`config.mk`:
```
export PLATFORM = asap7
export DESIGN_NAME = decoder_seq_cc_flat
export DESIGN_NICKNAME = d
export VERILOG_FILES = /design/src/rtl/decoder_seq_cc_if.sv /design/src/rtl/decoder_seq_cc.sv /design/src/flat_wrapper.sv
export SDC_FILE = /design/constraint.sdc
export NUM_CORES = 1
export LEC_CHECK = 0
export ABC_AREA = 1
export BUFFER_PORTS_ARGS = -buffer_cell BUFx3_ASAP7_75t_R
export CAP_MARGIN = 5
export CORE_MARGIN = 1
export CORE_UTILIZATION = 60
export CORNER = WC
export CTS_BUF_LIST = BUFx8_ASAP7_75t_R
export CTS_CLUSTER_SIZE = 16
export DETAILED_ROUTE_END_ITERATION = 6
export PLACE_DENSITY = 0.95
export SETUP_SLACK_MARGIN = 50.0
export SYNTH_ARGS = -nofsm -noshare
export SYNTH_HDL_FRONTEND = slang
export SYNTH_SLANG_ARGS = --single-unit
```
`constraint.sdc`:
```
# times in ps, capacitances in fF
create_clock -name clk -period 490 [get_ports clk]
set_input_delay 49 -clock clk [delete_from_list [all_inputs] [get_ports clk]]
set_output_delay 49 -clock clk [all_outputs]
set_load 2 [all_outputs]
```
`src/rtl/decoder_seq_cc_if.sv`:
```
// Bus between the ROM-fetch/datapath side and the 4004-style sequencing decoder.
// The decoder connects through the slave modport; the fetch/datapath side uses master.
interface decoder_seq_cc_if #(
  parameter int DATA_W = 4,
  parameter int BANK_W = 3
);
  logic              stepEn;
  logic [7:0]        instrIn;
  logic              carryFromAlu;
  logic              zeroFromAlu;
  logic              testPin;
  logic [DATA_W-1:0] accIn;

  logic [2:0]        cycle;
  logic [3:0]        opr;
  logic [3:0]        opa;
  logic              secondWord;
  logic              aluEnable;
  logic [3:0]        aluOp;
  logic [3:0]        aluSubOp;
  logic              accWe;
  logic              regWe;
  logic              ramWe;
  logic              ramRe;
  logic              ioWe;
  logic              ioRe;
  logic              pairWe;
  logic [7:0]        pairDin;
  logic              pcLoad;
  logic              stackPush;
  logic              stackPop;
  logic              carryFlag;
  logic              zeroFlag;
  logic              ccTrue;
  logic [BANK_W-1:0] bankSel;

  modport master (
    output stepEn, instrIn, carryFromAlu, zeroFromAlu, testPin, accIn,
    input  cycle, opr, opa, secondWord, aluEnable, aluOp, aluSubOp,
           accWe, regWe, ramWe, ramRe, ioWe, ioRe, pairWe, pairDin,
           pcLoad, stackPush, stackPop, carryFlag, zeroFlag, ccTrue, bankSel
  );

  modport slave (
    input  stepEn, instrIn, carryFromAlu, zeroFromAlu, testPin, accIn,
    output cycle, opr, opa, secondWord, aluEnable, aluOp, aluSubOp,
           accWe, regWe, ramWe, ramRe, ioWe, ioRe, pairWe, pairDin,
           pcLoad, stackPush, stackPop, carryFlag, zeroFlag, ccTrue, bankSel
  );
endinterface

```
`src/rtl/decoder_seq_cc.sv`:
```
// 4004-style instruction decoder owning the 8-phase machine cycle (A1..X3), two-word tracking and JCN condition code.
// Optional macro TEST_SYNC_EN: run testPin through a 2-flop synchroniser before the condition code.
module decoder_seq_cc #(
  parameter int DATA_W = 4,
  parameter int CYCLES = 8,
  parameter int BANK_W = 3
) (
  input logic clk,
  input logic rst,
  decoder_seq_cc_if.slave bus
);
  localparam logic [2:0] X3  = 3'(CYCLES - 1);
  localparam logic [2:0] PRE = 3'(CYCLES - 2);
  localparam logic [2:0] M2  = 3'd4;
  localparam logic [2:0] X1  = 3'd5;

  localparam logic [3:0] OP_JCN = 4'h1, OP_FIM = 4'h2, OP_JUN = 4'h4, OP_JMS = 4'h5;
  localparam logic [3:0] OP_INC = 4'h6, OP_ISZ = 4'h7, OP_ADD = 4'h8, OP_SUB = 4'h9;
  localparam logic [3:0] OP_LD  = 4'hA, OP_XCH = 4'hB, OP_BBL = 4'hC, OP_LDM = 4'hD;
  localparam logic [3:0] OP_IO  = 4'hE, OP_ACC = 4'hF;

  typedef struct packed {
    logic acc_we, reg_we, ram_we, ram_re, io_we, io_re, pair_we, pc_load, push, pop;
  } strobe_t;

  logic [2:0]        cycle_q;
  logic [3:0]        opr_q, opa_q;
  logic [7:0]        pair_q;
  logic              sw_q, carry_q, zero_q, cc_q;
  logic              sw_n, carry_n, zero_n, cc_n;
  logic [BANK_W-1:0] bank_q, bank_n;
  strobe_t           st_n, st_q;
  logic              test_pin, cond;

  function automatic strobe_t first_strobes(input logic [3:0] op, input logic [3:0] arg);
    strobe_t s;
    s = '0;
    case (op)
      OP_INC, OP_ISZ:                 s.reg_we = 1'b1;
      OP_ADD, OP_SUB, OP_LD, OP_LDM:  s.acc_we = 1'b1;
      OP_XCH: begin s.acc_we = 1'b1; s.reg_we = 1'b1; end
      OP_BBL: begin s.acc_we = 1'b1; s.pop    = 1'b1; end
      OP_IO: case (arg)
        4'h0, 4'h4, 4'h5, 4'h6, 4'h7: s.ram_we = 1'b1;
        4'h1, 4'h2:                   s.io_we  = 1'b1;
        4'h3:                         ;
        4'hA:    begin s.io_re  = 1'b1; s.acc_we = 1'b1; end
        default: begin s.ram_re = 1'b1; s.acc_we = 1'b1; end
      endcase
      OP_ACC: case (arg)
        4'h1, 4'h3, 4'hA, 4'hD, 4'hE, 4'hF: ;
        default: s.acc_we = 1'b1;
      endcase
      default: ;
    endcase
    return s;
  endfunction

  // Operand-word strobes: only the branch/stack/pair actions of the owning instruction.
  function automatic strobe_t second_strobes(input logic [3:0] op, input logic cc, input logic zf);
    strobe_t s;
    s = '0;
    case (op)
      OP_JCN: s.pc_load = cc;
      OP_FIM: s.pair_we = 1'b1;
      OP_JUN: s.pc_load = 1'b1;
      OP_JMS: begin s.pc_load = 1'b1; s.push = 1'b1; end
      OP_ISZ: s.pc_load = ~zf;
      default: ;
    endcase
    return s;
  endfunction

  function automatic logic alu_used(input logic [3:0] op, input logic [3:0] arg);
    case (op)
      OP_INC, OP_ADD, OP_SUB, OP_LD, OP_BBL, OP_LDM, OP_ACC: return 1'b1;
      OP_IO:   return (arg == 4'h8) || (arg == 4'hB);
      default: return 1'b0;
    endcase
  endfunction

`ifdef TEST_SYNC_EN
  logic test_s1, test_s2;
  always_ff @(posedge clk) begin
    if (rst) begin
      test_s1 <= 1'b1;
      test_s2 <= 1'b1;
    end else begin
      test_s1 <= bus.testPin;
      test_s2 <= test_s1;
    end
  end
  assign test_pin = test_s2;
`else
  assign test_pin = bus.testPin;
`endif

  assign cond = (~test_pin & opa_q[0]) | (carry_q & opa_q[1]) |
                ((bus.accIn == {DATA_W{1'b0}}) & opa_q[2]);

  always_comb begin
    st_n = sw_q ? second_strobes(opr_q, cc_q, zero_q) : first_strobes(opr_q, opa_q);
  end

  // State committed on the X3 -> A1 edge; secondWord clears unless a first word starts a pair.
  always_comb begin
    carry_n = carry_q;
    zero_n  = zero_q;
    sw_n    = 1'b0;
    cc_n    = cc_q;
    bank_n  = bank_q;
    if (!sw_q) begin
      case (opr_q)
        OP_JCN: begin sw_n = 1'b1; cc_n = opa_q[3] ? ~cond : cond; end
        OP_FIM:         sw_n = ~opa_q[0];
        OP_JUN, OP_JMS: sw_n = 1'b1;
        OP_ISZ: begin sw_n = 1'b1; zero_n = bus.zeroFromAlu; end
        OP_INC, OP_ADD, OP_SUB: begin
          carry_n = bus.carryFromAlu;
          zero_n  = bus.zeroFromAlu;
        end
        OP_LD, OP_LDM: zero_n = bus.zeroFromAlu;
        OP_IO: if (opa_q == 4'h8 || opa_q == 4'hB) begin
          carry_n = bus.carryFromAlu;
          zero_n  = bus.zeroFromAlu;
        end
        OP_ACC: case (opa_q)
          4'h0: begin carry_n = 1'b0; zero_n = 1'b1; end
          4'h1: carry_n = 1'b0;
          4'h3: carry_n = ~carry_q;
          4'h4, 4'hC: zero_n = bus.zeroFromAlu;
          4'h7, 4'h9: begin carry_n = 1'b0; zero_n = bus.zeroFromAlu; end
          4'hA: carry_n = 1'b1;
          4'hD: bank_n = bus.accIn[BANK_W-1:0];
          4'hE, 4'hF: ;
          default: begin carry_n = bus.carryFromAlu; zero_n = bus.zeroFromAlu; end
        endcase
        default: ;
      endcase
    end
  end

  always_ff @(posedge clk) begin
    if (rst) begin
      cycle_q <= 3'd0;
      opr_q   <= 4'h0;
      opa_q   <= 4'h0;
      pair_q  <= 8'h00;
      sw_q    <= 1'b0;
      carry_q <= 1'b0;
      zero_q  <= 1'b0;
      cc_q    <= 1'b0;
      bank_q  <= '0;
      st_q    <= '0;
    end else begin
      st_q <= '0;
      if (bus.stepEn) begin
        cycle_q <= (cycle_q == X3) ? 3'd0 : cycle_q + 3'd1;
        if (cycle_q == M2) begin
          if (sw_q) pair_q <= bus.instrIn;
          else      {opr_q, opa_q} <= bus.instrIn;
        end
        if (cycle_q == PRE) st_q <= st_n;
        if (cycle_q == X3) begin
          sw_q    <= sw_n;
          carry_q <= carry_n;
          zero_q  <= zero_n;
          cc_q    <= cc_n;
          bank_q  <= bank_n;
        end
      end
    end
  end

  assign bus.cycle      = cycle_q;
  assign bus.opr        = opr_q;
  assign bus.opa        = opa_q;
  assign bus.aluOp      = opr_q;
  assign bus.aluSubOp   = opa_q;
  assign bus.secondWord = sw_q;
  assign bus.aluEnable  = ~sw_q & (cycle_q >= X1) & alu_used(opr_q, opa_q);
  assign bus.accWe      = st_q.acc_we;
  assign bus.regWe      = st_q.reg_we;
  assign bus.ramWe      = st_q.ram_we;
  assign bus.ramRe      = st_q.ram_re;
  assign bus.ioWe       = st_q.io_we;
  assign bus.ioRe       = st_q.io_re;
  assign bus.pairWe     = st_q.pair_we;
  assign bus.pairDin    = pair_q;
  assign bus.pcLoad     = st_q.pc_load;
  assign bus.stackPush  = st_q.push;
  assign bus.stackPop   = st_q.pop;
  assign bus.carryFlag  = carry_q;
  assign bus.zeroFlag   = zero_q;
  assign bus.ccTrue     = cc_q;
  assign bus.bankSel    = bank_q;
endmodule

```
`src/flat_wrapper.sv`:
```
// flat-port wrapper written by rule: the top's interface ports become plain ports
module decoder_seq_cc_flat 
#(
  parameter int DATA_W = 4,
  parameter int CYCLES = 8,
  parameter int BANK_W = 3
)
  (clk, rst, bus_stepEn, bus_instrIn, bus_carryFromAlu, bus_zeroFromAlu, bus_testPin, bus_accIn, bus_cycle, bus_opr, bus_opa, bus_secondWord, bus_aluEnable, bus_aluOp, bus_aluSubOp, bus_accWe, bus_regWe, bus_ramWe, bus_ramRe, bus_ioWe, bus_ioRe, bus_pairWe, bus_pairDin, bus_pcLoad, bus_stackPush, bus_stackPop, bus_carryFlag, bus_zeroFlag, bus_ccTrue, bus_bankSel);
  decoder_seq_cc_if #(.DATA_W(DATA_W), .BANK_W(BANK_W)) bus_i ();
  input logic clk;
  input logic rst;
  input wire logic [$bits(bus_i.stepEn)-1:0] bus_stepEn;
  input wire logic [$bits(bus_i.instrIn)-1:0] bus_instrIn;
  input wire logic [$bits(bus_i.carryFromAlu)-1:0] bus_carryFromAlu;
  input wire logic [$bits(bus_i.zeroFromAlu)-1:0] bus_zeroFromAlu;
  input wire logic [$bits(bus_i.testPin)-1:0] bus_testPin;
  input wire logic [$bits(bus_i.accIn)-1:0] bus_accIn;
  output wire logic [$bits(bus_i.cycle)-1:0] bus_cycle;
  output wire logic [$bits(bus_i.opr)-1:0] bus_opr;
  output wire logic [$bits(bus_i.opa)-1:0] bus_opa;
  output wire logic [$bits(bus_i.secondWord)-1:0] bus_secondWord;
  output wire logic [$bits(bus_i.aluEnable)-1:0] bus_aluEnable;
  output wire logic [$bits(bus_i.aluOp)-1:0] bus_aluOp;
  output wire logic [$bits(bus_i.aluSubOp)-1:0] bus_aluSubOp;
  output wire logic [$bits(bus_i.accWe)-1:0] bus_accWe;
  output wire logic [$bits(bus_i.regWe)-1:0] bus_regWe;
  output wire logic [$bits(bus_i.ramWe)-1:0] bus_ramWe;
  output wire logic [$bits(bus_i.ramRe)-1:0] bus_ramRe;
  output wire logic [$bits(bus_i.ioWe)-1:0] bus_ioWe;
  output wire logic [$bits(bus_i.ioRe)-1:0] bus_ioRe;
  output wire logic [$bits(bus_i.pairWe)-1:0] bus_pairWe;
  output wire logic [$bits(bus_i.pairDin)-1:0] bus_pairDin;
  output wire logic [$bits(bus_i.pcLoad)-1:0] bus_pcLoad;
  output wire logic [$bits(bus_i.stackPush)-1:0] bus_stackPush;
  output wire logic [$bits(bus_i.stackPop)-1:0] bus_stackPop;
  output wire logic [$bits(bus_i.carryFlag)-1:0] bus_carryFlag;
  output wire logic [$bits(bus_i.zeroFlag)-1:0] bus_zeroFlag;
  output wire logic [$bits(bus_i.ccTrue)-1:0] bus_ccTrue;
  output wire logic [$bits(bus_i.bankSel)-1:0] bus_bankSel;
  assign bus_i.stepEn = bus_stepEn;
  assign bus_i.instrIn = bus_instrIn;
  assign bus_i.carryFromAlu = bus_carryFromAlu;
  assign bus_i.zeroFromAlu = bus_zeroFromAlu;
  assign bus_i.testPin = bus_testPin;
  assign bus_i.accIn = bus_accIn;
  assign bus_cycle = bus_i.cycle;
  assign bus_opr = bus_i.opr;
  assign bus_opa = bus_i.opa;
  assign bus_secondWord = bus_i.secondWord;
  assign bus_aluEnable = bus_i.aluEnable;
  assign bus_aluOp = bus_i.aluOp;
  assign bus_aluSubOp = bus_i.aluSubOp;
  assign bus_accWe = bus_i.accWe;
  assign bus_regWe = bus_i.regWe;
  assign bus_ramWe = bus_i.ramWe;
  assign bus_ramRe = bus_i.ramRe;
  assign bus_ioWe = bus_i.ioWe;
  assign bus_ioRe = bus_i.ioRe;
  assign bus_pairWe = bus_i.pairWe;
  assign bus_pairDin = bus_i.pairDin;
  assign bus_pcLoad = bus_i.pcLoad;
  assign bus_stackPush = bus_i.stackPush;
  assign bus_stackPop = bus_i.stackPop;
  assign bus_carryFlag = bus_i.carryFlag;
  assign bus_zeroFlag = bus_i.zeroFlag;
  assign bus_ccTrue = bus_i.ccTrue;
  assign bus_bankSel = bus_i.bankSel;
  decoder_seq_cc #(.DATA_W(DATA_W), .CYCLES(CYCLES), .BANK_W(BANK_W)) u_core (.clk(clk), .rst(rst), .bus(bus_i));
endmodule
```
==> After elaboration in Yosys (flattened, before gate mapping) <==
Index checks and enable logic that the tools add are counted.
{ "classes": {"add_sub_neg": 1, "n_lt_le_gt_ge": 1, "eq_ne": 35, "mux": 23, "n_bitwise": 16, "n_reduce_logical": 29} }
{ "ops": {"columns": ["cell", "count"], "rows": [
  ["4-bit == test (second input constant)", 16],
  ["4-bit by 3-bit == test with 1-bit output (second input constant)", 8],
  ["6-bit OR reduction", 3],
  ["4-bit OR reduction", 4],
  ["5-bit OR reduction", 3],
  ["1-bit 2-to-1 mux", 14],
  ["4-bit by 2-bit == test with 1-bit output (second input constant)", 3],
  ["1-bit one-hot mux with 3 select lines", 4],
  ["6-bit AND reduction", 2],
  ["3-bit == test (second input constant)", 3],
  ["1-bit inverter", 9],
  ["9-bit OR reduction", 1],
  ["4-bit by 1-bit == test with 1-bit output (second input constant)", 2],
  ["4-bit zero test", 2],
  ["8-bit OR reduction", 1],
  ["7-bit OR reduction", 1],
  ["1-bit one-hot mux with 2 select lines", 3],
  ["3-bit AND reduction", 2],
  ["3-bit nonzero test", 2],
  ["3-bit OR reduction", 2],
  ["1-bit AND", 5],
  ["5-bit AND reduction", 1],
  ["2-bit inequality test (second input constant)", 2],
  ["1-bit one-hot mux with 4 select lines", 1],
  ["other kinds (9)", 11]
]} }
{ "word_totals": {"ff_bits": 36, "inputBits": 18, "output_inout_bits": 45, "wordCells": 124} }

==> Logic depth before layout (Yosys ltp) <==
Gate-level depths: netlist (run 1).
{ "depth": {"ltp_word": 6, "depth_mapped": 9} }

==> Worst setup path before layout (run 1) <==
OpenSTA, ideal clock, no wires.
{ "synth_path": {"path_kind": "reg-to-output", "startpoint": "register u_core.opr_q[0], in the netlist u_core.bus.aluOp[0]", "endpoint": "output bus_aluEnable", "arrival_ps": 305.9, "required_time_ps": 441.0, "setup_slack_ps": 135.1, "path_stages_with_launch": 8, "n_path_buf": 0, "path_cell_list": "DFFHQNx1 -> INVx3 -> NOR2x2 -> INVx2 -> OAI21x1 -> INVx1 -> OA211x2 -> AOI21x1"} }
{ "synth_between": {"elab_chain_cells": 4} }
{ "synth_lines": {"columns": ["element", "line", "text"], "rows": [
  ["from (decl)", "decoder_seq_cc.sv:27", "logic [3:0] opr_q, opa_q;"],
  ["from (signal assigned)", "decoder_seq_cc.sv:161", "else {opr_q, opa_q} <= bus.instrIn;"],
  ["4-bit by 3-bit == test with 1-bit output or 4-bit == test (tied branches)", "decoder_seq_cc.sv:75", "case (op)"],
  ["7-bit OR reduction", "decoder_seq_cc.sv:75", null],
  ["1-bit one-hot mux with 2 select lines (*)", "decoder_seq_cc.sv:75", null],
  ["1-bit AND (*)", "decoder_seq_cc.sv:181", "assign bus.aluEnable = ~sw_q & (cycle_q >= X1) & alu_used(opr_q, opa_q);"],
  ["to (decl)", "flat_wrapper.sv:22", "output wire logic [$bits(bus_i.aluEnable)-1:0] bus_aluEnable;"]
]} }
Every way passes the cells marked *; elsewhere a longest branch is shown, timed or not.

==> Final worst setup path (run 1) <==
{ "layout_path": {"startpoint": "register u_core.opr_q[3], in the netlist u_core.bus.aluOp[3]", "endpoint": "output bus_aluEnable"} }
Same word-level chain as after synthesis.

==> results of run 1 <==
[flip-flops by register name, indices dropped and copies added (netlist names), 3 cells and up]
name,count
u_core.bus.bankSel,3
u_core.bus.aluSubOp,4
u_core.bus.aluOp,4
u_core.bus.cycle,3
u_core.bus.pairDin,8
[repair_timing]
item / CTS / global route
resized for setup: 4 / 2
pin swaps: 0 / 1
setup endpoints to repair: 1 / 1
hold buffers: 0 / 0
setup buffers: 10 / 11
[where the power goes]
part           internal [mW]  switching [mW]  leakage [nW]
logic                0.00614         0.00535           531
registers             0.0693        0.000811          92.5
clock network         0.0384          0.0235          24.2
[worst max-delay path, cell delays in order, from the launching register on]
cell and delay, ps:
DFFHQNx1 95, INVx4 24, NOR2x1 32, INVx1 32, OAI21x1 33, INVx1 17
OA211x2 55, AOI21x1 21, BUFx3 32
[per-layer routing]
metal / wire length (µm) / global-route usage [%] / vias up
M1: - / - / 968
M2: 227 / 18.0 / 1240
M3: 355 / 19.2 / 177
M4: 73 / 4.07 / 43
M5: 35 / 4.25 / 0
M6: 0 / 0 / 0
M7: 0 / 0 / -
[through the flow]
stage	util (%)	instances	total power [mW]
3_5_place_dp	72.7	360	0.0839
5_1_grt	78.7	389	0.147
4_1_cts	77.0	378	0.144
3_3_place_gp	72.7	360	0.0837
6_report	78.7	389	0.144
2_1_floorplan	-	261	0.0798
[worst min-delay path by stage]
stage	endpoint	slack (ps)	cells past startpoint
finish	u_core.bus.zeroFlag	5	2
global route	u_core.bus.zeroFlag	6	2
CTS	u_core.bus.zeroFlag	6	2
detailed placement	u_core.bus.zeroFlag	80	2
global placement	u_core.bus.zeroFlag	80	2
floorplan	u_core.bus.carryFlag	61	2
[cells in the mapped netlist]
cell / n
INVx1: 46
OA21x2: 37
DFFHQNx1: 36
NAND2x1: 16
AOI21x1: 13
OAI21x1: 12
NOR2x1: 11
BUFx2: 10
AND2x2: 9
AND4x1: 9
AND3x1: 8
AO21x1: 6
INVx2: 6
NOR2x2: 6
BUFx6f: 5
NAND2x2: 5
INVx4: 4
AND2x4: 3
INVx3: 3
NAND3x1: 3
OR3x1: 3
BUFx3: 2
OA211x2: 2
AND3x2: 1
AOI211x1: 1
NOR3x1: 1
OA22x2: 1
OR4x1: 1
XOR2x2: 1
[area by class of cell]
class | instances | area, µm² | share of cell area (%)
Multi-Input combinational cell | 149 | 15.8 | 40.2
Sequential cell | 36 | 10.6 | 26.8
Timing Repair Buffer | 85 | 7.23 | 18.4
Inverter | 59 | 2.93 | 7.44
Tap cell | 52 | 1.52 | 3.85
Clock buffer | 7 | 1.22 | 3.11
Clock inverter | 1 | 0.0729 | 0.185
[kinds of logic after synthesis]
family,synth area share (%)
AO/OA/AOI/OAI,25.1
XOR/XNOR,0.519
buffers and inverters,14.8
flip-flops,34.0
AND/OR/NAND/NOR,25.6
==> metrics.txt, run 1 <==
status=finished clean; critical path required time=between 400 and 500 ps; Die Span Y=9.18 µm; Final Instance Area=just under 40 µm²; clk buf depth=2; hold slack=between 5 and 6 ps; worst vdd ir=~1000 µV; synthesized net count=roughly 280; synth-to-layout area growth=27.4%; Placement Setup Slack=97.9 ps; most frequent cells in the layout=BUFx3, INVx1, OA21x2; remaining antenna violation count=0; via/cell ratio=about 6.2; post-synthesis cell type count=29; Synth Area per Inst=0.118 µm²; Peak Freq=between 2000 and 2500 MHz; Reg clk slew, reported paths=about 22 ps; vias in the first global route=about 2200; sequential fraction of the synthesis area=between 30 and 40%; Setup crit end kind=output port; fraction of layout cells with a size suffix above 1=approximately 52%; largest net degree at the start of global routing=22; first-pass GRT wire length=approximately 1.0 mm; Synth Instances=around 260; unrepaired setup endpoints after global routing=false; synthesized area=30.9 µm²; setup_tns=0 ps; Worst Reg-to-Reg Cells=10; dpl hpwl=approximately 490 µm; Synth top area share=about 34%; Die X=approximately 9.2 µm; Final nets=354; critical path startpoint category=flip-flop; worst r2r src=u_core.bus.aluOp[1]; die area=between 80 and 90 µm²; # IOs=63; antenna fix cells=0; Clock Latency Late Sink=67 ps; commonest non-fill, non-tap cell in the layout=BUFx3; Vias=2428; minimum clock period=roughly 460 ps; Placer Congestion=between 0.5 and 0.6; final wirelength=around 690 µm; clock root cell=BUFx8; CTS tree=done; Final setup viols=0; crit path from=u_core.bus.aluOp[3]; row count=26; Yosys reg bits=36; crit path kind=flip-flop to output port; final critical-path share of the clock period=~93%; Starting Density=around three fifths; Worst Skew=around 3.3 ps; HP Class=input pin to flip-flop; R2R Setup Slk=about 79 ps; Post-Place Cell Area=roughly 36 µm²; total gr overflow=0; hold wc startpoint=rst; final hold violations=0; IO Port Bufs=62; final worst slack=around 32 ps; post-DR wirelength/cell=about 1.8 µm; Max Cap Viol=0; CORE AREA=50.0 µm²; DR pass1 iterations=2; CP endpoint=bus_aluEnable; final count of pins violating max slew=0; Max transition margin=a little under three fifths; Total GRT Usage=under 10%; R2R Path End=u_core.bus.carryFlag; Num CTS Buffers=5; Critical Path Fanout Max=6; clock sink count=36; CTS H-tree depth=2; # DRC=0; CP Data Arrival Time=between 400 and 500 ps; Yosys top cell by area=DFFHQNx1; Initial DRC Count=22; Pleak=648 nW; Power Dens Cells=between 3000 and 4000 mW/mm²; number of fill cells=between 200 and 250; Worst Tran Pin Value=between 100 and 150 ps; synth top area cells=DFFHQNx1, OA21x2, INVx1, AOI21x1, NAND2x1; Ys Warns=1
Note: power is estimated with default switching activity, not from simulation.
==> run 2, diff against run 1 <==
REMOVE_ABC_BUFFERS = 1   (was default)
==> run 2 against run 1 <==
Routed wire length fell by 6.1%. Cell area fell by 0.78%. Critical path depth fell by 2. Via count fell by 0.66%. Combinational power barely moved. Clock power fell by 15%. Non-clock buffer count fell by 2. Sequential cell count did not move. Largest cell class unchanged.
==> metrics.txt, run 2 (synthesized netlist as in run 1, its figures left out) <==
final hold violations=0 (unchanged); clock sink count=36 (unchanged); antenna fix cells=0 (unchanged); final critical-path share of the clock period=90.1% (was 93.5%); total gr overflow=0 (unchanged); setup_tns=0 ps (unchanged); unrepaired setup endpoints after global routing=false (unchanged); Worst Tran Pin Value=137 ps (was 140 ps); Die Span Y=9.18 µm (unchanged); Peak Freq=2270 MHz (was 2180 MHz); Final setup viols=0 (unchanged); worst vdd ir=1020 µV (was 1040 µV); hold slack=7.62 ps (was 5.30 ps); Critical Path Fanout Max=8 (was 6); Num CTS Buffers=5 (unchanged); die area=84.2 µm² (unchanged); non-filler cells, final=387 (was 389); Final nets=352 (was 354); Post-Place Cell Area=36.4 µm² (unchanged); minimum clock period=441 ps (was 458 ps); worst r2r src=u_core.bus.aluOp[1] (unchanged); CTS tree=done (unchanged); Vias=2412 (was 2428); Worst Skew=3.58 ps (was 3.27 ps); via/cell ratio=6.23 (was 6.24); crit path kind=flip-flop to output port (unchanged); HP Class=input pin to flip-flop (unchanged); commonest non-fill, non-tap cell in the layout=BUFx3 (unchanged); largest net degree at the start of global routing=22 (unchanged); synth-to-layout area growth=26.4% (was 27.4%); fraction of layout cells with a size suffix above 1=51.6% (was 51.9%); IO Port Bufs=62 (unchanged); Initial DRC Count=33 (was 22); CP Data Arrival Time=392 ps (was 409 ps); Clock Latency Late Sink=68 ps (was 67 ps); most frequent cells in the layout=BUFx3, INVx1, OA21x2 (unchanged); Reg clk slew, reported paths=23 ps (was 22 ps); Starting Density=61.8% (unchanged); hold wc startpoint=rst (unchanged); Max transition margin=57.2% (was 56.2%); status=finished clean (unchanged); # DRC=0 (unchanged); # IOs=63 (unchanged); first-pass GRT wire length=996 µm (was 1.00 mm); cts hold-fix bufs=0 (unchanged); dpl hpwl=467 µm (was 490 µm); Final Instance Area=39.1 µm² (was 39.4 µm²); placed cells=360 (unchanged); Die X=9.18 µm (unchanged); Power Dens Cells=3440 mW/mm² (was 3660 mW/mm²); Max Cap Viol=0 (unchanged); remaining antenna violation count=0 (unchanged); clock root cell=BUFx8 (unchanged); crit path from=u_core.bus.aluSubOp[2] (was u_core.bus.aluOp[3]); final core utilization=78.1% (was 78.7%); CORE AREA=50.0 µm² (unchanged); R2R Path End=u_core.bus.carryFlag (unchanged); max FFs per register=8 (unchanged); Setup crit end kind=output port (unchanged); Pleak=640 nW (was 648 nW); final count of pins violating max slew=0 (unchanged); Worst Reg-to-Reg Cells=10 (unchanged); critical path startpoint category=flip-flop (unchanged); post-DR wirelength/cell=1.68 µm (was 1.78 µm); row count=26 (unchanged); critical path required time=441 ps (about the same); clk buf depth=2 (unchanged); CP endpoint=bus_aluEnable (unchanged); final wirelength=649 µm (was 691 µm); Placer Congestion=0.511 (about the same); R2R Setup Slk=90 ps (was 79 ps); Total GRT Usage=9.19% (was 9.36%); vias in the first global route=2244 (was 2242); DR pass1 iterations=2 (unchanged); CTS H-tree depth=2 (unchanged)
## run 2: cell types whose count changed in the layout (fill, tap and decap cells not counted)
cell	previous run	this run
BUFx3	66	63
INVx2	6	7
BUFx6f	1	2
NOR2x2	6	7
INVx1	46	47
BUFx8	7	5
NOR2x1	11	10
## run 2: worst max-delay path, cell delays in order (launching register included)
cell	delay (ps)
DFFHQNx1	133
NAND2x2	35
AOI21x1	33
INVx1	23
OR3x1	49
AOI21x1	19
BUFx3	31
## run 2: through the flow
stage,worst slack [ps],power [mW]
2_1_floorplan,107,0.0790
3_3_place_gp,106,0.0837
3_5_place_dp,101,0.0838
4_1_cts,53.7,0.134
5_1_grt,39.9,0.137
6_report,48.7,0.135
## run 2: area by class of cell
class / instances / area (µm²)
multi-input cells: 149 / 15.9
fillers: 242 / 11.0
flip-flops and latches: 36 / 10.6
repair buffers: 83 / 7.12
inverters: 59 / 2.93
well taps: 52 / 1.52
clock buffers: 5 / 0.875
clock inverters: 3 / 0.175
## run 2: power breakdown
group	internal, mW	switching (mW)
clock	0.0285	0.0240
combinational	0.00612	0.00533
sequential	0.0693	0.000813
total	0.104	0.0301
## run 2: repair_timing
| item | 4_1_cts | 5_1_grt |
|---|---|---|
| setup buffers | 12 | 7 |
| resized for setup | 4 | 2 |
| endpoints found under the setup margin | 1 | 1 |
## run 2: routing by layer
layer	vias to the layer above	part of all wire [%]	wire [µm]	track usage (%)
M3	165	50	325	18.5
M5	0	3.2	21	3.10
M2	1253	35	226	18.1
M7	-	0	0	0
M4	30	12	75	4.84
M6	0	0	0	0
M1	964	-	-	-
## run 2: how the worst min path moves through the flow
stage / endpoint / cells past startpoint
4_1_cts: u_core.bus.zeroFlag / 2
2_1_floorplan: u_core.bus.zeroFlag / 1
3_3_place_gp: u_core.bus.zeroFlag / 2
3_5_place_dp: u_core.bus.zeroFlag / 2
5_1_grt: u_core.bus.zeroFlag / 2
6_report: u_core.bus.zeroFlag / 2
==> run 3, diff against run 2 <==
ABC_AREA = default   (was 1)
CORE_UTILIZATION = 59   (was 60)
==> run 3 against run 2 <==
Total power up 3.5%. Sequential power about the same. Clock power up 14%. Combinational power down 22%. Critical path depth unchanged. Largest power group unchanged.
==> metrics.txt, run 3 <==
status=finished clean (unchanged); CP max-delay cell=DFFHQNx2 (was DFFHQNx1); synth-to-layout area growth=17.9% (was 26.4%); Synth top area share=36.4% (was 34.0%); DRT M2 WL=182 µm (was 226 µm); vias in the first global route=1988 (was 2244); clk buf depth=2 (unchanged); non-filler cells, final=328 (was 387); Critical Path Fanout Max=5 (was 8); Final setup viols=0 (unchanged); Die X=8.99 µm (was 9.18 µm); crit-path leading delay family=simple AND/OR/NAND/NOR gates (was flip-flops); adder-cell share of the synthesized area=0.455% (was 0%); final wirelength=517 µm (was 649 µm); Cell Chain, Critical Path=NOR2x2 > AND3x1 > NAND2x1 > OA211x2 > OA21x2 > BUFx3 (was NAND2x2 > AOI21x1 > INVx1 > OR3x1 > AOI21x1 > BUFx3); largest net degree at the start of global routing=26 (was 22); most frequent cells in the layout=BUFx3, DFFHQNx1, INVx1 (was BUFx3, INVx1, OA21x2); Max transition margin=35.3% (was 57.2%); max FFs per register=8 (unchanged); HP Class=input pin to flip-flop (unchanged); Setup crit end kind=output port (unchanged); clock sink count=36 (unchanged); top cell types by occurrence after synthesis=DFFHQNx1, BUFx2, INVx1 (was INVx1, OA21x2, DFFHQNx1); Peak Freq=2290 MHz (was 2270 MHz); unrepaired setup endpoints after global routing=true (was false); setup_tns=0 ps (unchanged); commonest non-fill, non-tap cell in the layout=BUFx3 (unchanged); worst vdd ir=1480 µV (was 1020 µV); total gr overflow=0 (unchanged); Max Cap Viol=0 (unchanged); critical path required time=441 ps (about the same); CORE AREA=47.0 µm² (was 50.0 µm²); Ys Warns=1 (unchanged); M4 WL post-DR=64 µm (was 75 µm); remaining antenna violation count=0 (unchanged); sequential fraction of the synthesis area=36.4% (was 34.0%); fraction of layout cells with a size suffix above 1=51.4% (was 51.6%); Max stage delay on crit path=102 ps (was 133 ps); post-synthesis cell type count=32 (was 29); Final nets=296 (was 352); Initial DRC Count=31 (was 33); placed cells=315 (was 360); Clock Latency Late Sink=67 ps (was 68 ps); clock root cell=BUFx8 (unchanged); Final Power=139 µW (was 135 µW); Total GRT Usage=8.38% (was 9.19%); Worst Tran Pin Value=207 ps (was 137 ps); post-DR wirelength/cell=1.58 µm (was 1.68 µm); Pleak=569 nW (was 640 nW); Num CTS Buffers=5 (unchanged); Die Span Y=8.99 µm (was 9.18 µm); Power Dens Cells=4090 mW/mm² (was 3440 mW/mm²); dpl hpwl=392 µm (was 467 µm); row count=25 (was 26); CTS tree=done (unchanged); Top FF cell, synth=DFFHQNx1 (unchanged); # DRC=0 (unchanged); post-synthesis compound-gate area fraction=18.1% (was 25.1%); synth top area cells=DFFHQNx1, OA211x2, NAND2x1, BUFx2, INVx1 (was DFFHQNx1, OA21x2, INVx1, AOI21x1, NAND2x1); die area=80.9 µm² (was 84.2 µm²); main combinational cell family by area after synthesis=simple AND/OR/NAND/NOR gates (unchanged); M3 routed WL=243 µm (was 325 µm); final core utilization=72.4% (was 78.1%); most numerous cell in the Yosys netlist=DFFHQNx1 (was INVx1); final hold violations=0 (unchanged); Worst Path Buf+Inv=1 (was 2); Worst Skew=3.19 ps (was 3.58 ps); # IOs=63 (unchanged); Placer Congestion=0.512 (was 0.511); Starting Density=61.4% (was 61.8%); via/cell ratio=6.42 (was 6.23); crit path kind=flip-flop to output port (unchanged); minimum clock period=437 ps (was 441 ps); share of flip-flops with an asynchronous set or reset=0% (unchanged); first-pass GRT wire length=854 µm (was 996 µm); DR pass1 iterations=3 (was 2); Reg clk slew, reported paths=22 ps (was 23 ps); final count of pins violating max slew=0 (unchanged); critical path startpoint category=flip-flop (unchanged); synthesized area=28.9 µm² (was 30.9 µm²); xor/xnor cell area share of the yosys netlist=2.27% (was 0.519%); Synth Instances=244 (was 261); Synth Area per Inst=0.118 µm² (about the same); simple-gate area share of the yosys netlist=23.8% (was 25.6%); Yosys top cell by area=DFFHQNx1 (unchanged); Yosys reg bits=36 (unchanged); final critical-path share of the clock period=89.1% (was 90.1%); CTS H-tree depth=2 (unchanged); Vias=2106 (was 2412); IO Port Bufs=62 (unchanged); CP Data Arrival Time=388 ps (was 392 ps); antenna fix cells=0 (unchanged)
[run 3: where the power goes]
part | leakage [nW] | internal, mW | switching, mW
sequential | 92.4 | 0.0695 | 0.000826
combinational | 454 | 0.00494 | 0.00393
clock | 23.1 | 0.0378 | 0.0218
total | 569 | 0.112 | 0.0266
[run 3: through the flow]
step | setup slack, ps | area (µm²) | hold WS [ps]
2_1_floorplan | 72.3 | 25.2 | 43.9
3_3_place_gp | 89.8 | 32.3 | 67.3
3_5_place_dp | 84.5 | 32.3 | 68.6
4_1_cts | 52.7 | 34.0 | 18.2
5_1_grt | 45.4 | 34.0 | 18.4
6_report | 53.3 | 34.0 | 18.6
[run 3: final timing paths]
path / slack [ps] / end / cells after the start / startpoint
worst min register to register: 106 / u_core.bus.zeroFlag / 2 / u_core.bus.zeroFlag
worst max register to register: 86 / u_core.bus.carryFlag / 7 / u_core.bus.aluSubOp[0]
worst min-delay path: 19 / u_core.bus.secondWord / 3 / rst
worst max-delay path: 53 / bus_aluEnable / 6 / u_core.bus.aluOp[1]
[run 3: final cells by class]
| cell class | count | area [µm²] |
|---|---|---|
| Multi-Input combinational cell | 127 | 12.9 |
| Fill cell | 224 | 13.0 |
| Clock buffer | 7 | 1.22 |
| Inverter | 38 | 1.85 |
| Timing Repair Buffer | 70 | 6.01 |
| Sequential cell | 36 | 10.6 |
| Tap cell | 50 | 1.46 |
[run 3: cells by family after synthesis]
group | Yosys count
DFF | 36
xor gates and xnor gates | 4
AOI/OAI and AO/OA | 47
and+or+nand+nor | 75
adders and majority gates | 1
buffers and inverters | 81
[run 3: routing by layer]
layer	vias up	global-route usage [%]	share of wire, %
M1	849	-	-
M6	0	0	0
M2	1088	16.5	35
M5	0	3.46	5.2
M4	35	4.41	12
M7	-	0	0
M3	134	16.7	47
[run 3: repair_timing]
| item | CTS | global route |
|---|---|---|
| endpoints found under the hold margin | 1 | 0 |
| endpoints found under the setup margin | 1 | 1 |
| setup buffers | 5 | 0 |
| pin swaps | 0 | 2 |
| gates resized for setup | 5 | 0 |
| hold buffers | 1 | 0 |
[run 3: worst min-delay path: cells and delay by family]
kind | cells | cell delay (ps)
buf+inv | 2 | 42
simple gates | 1 | 14
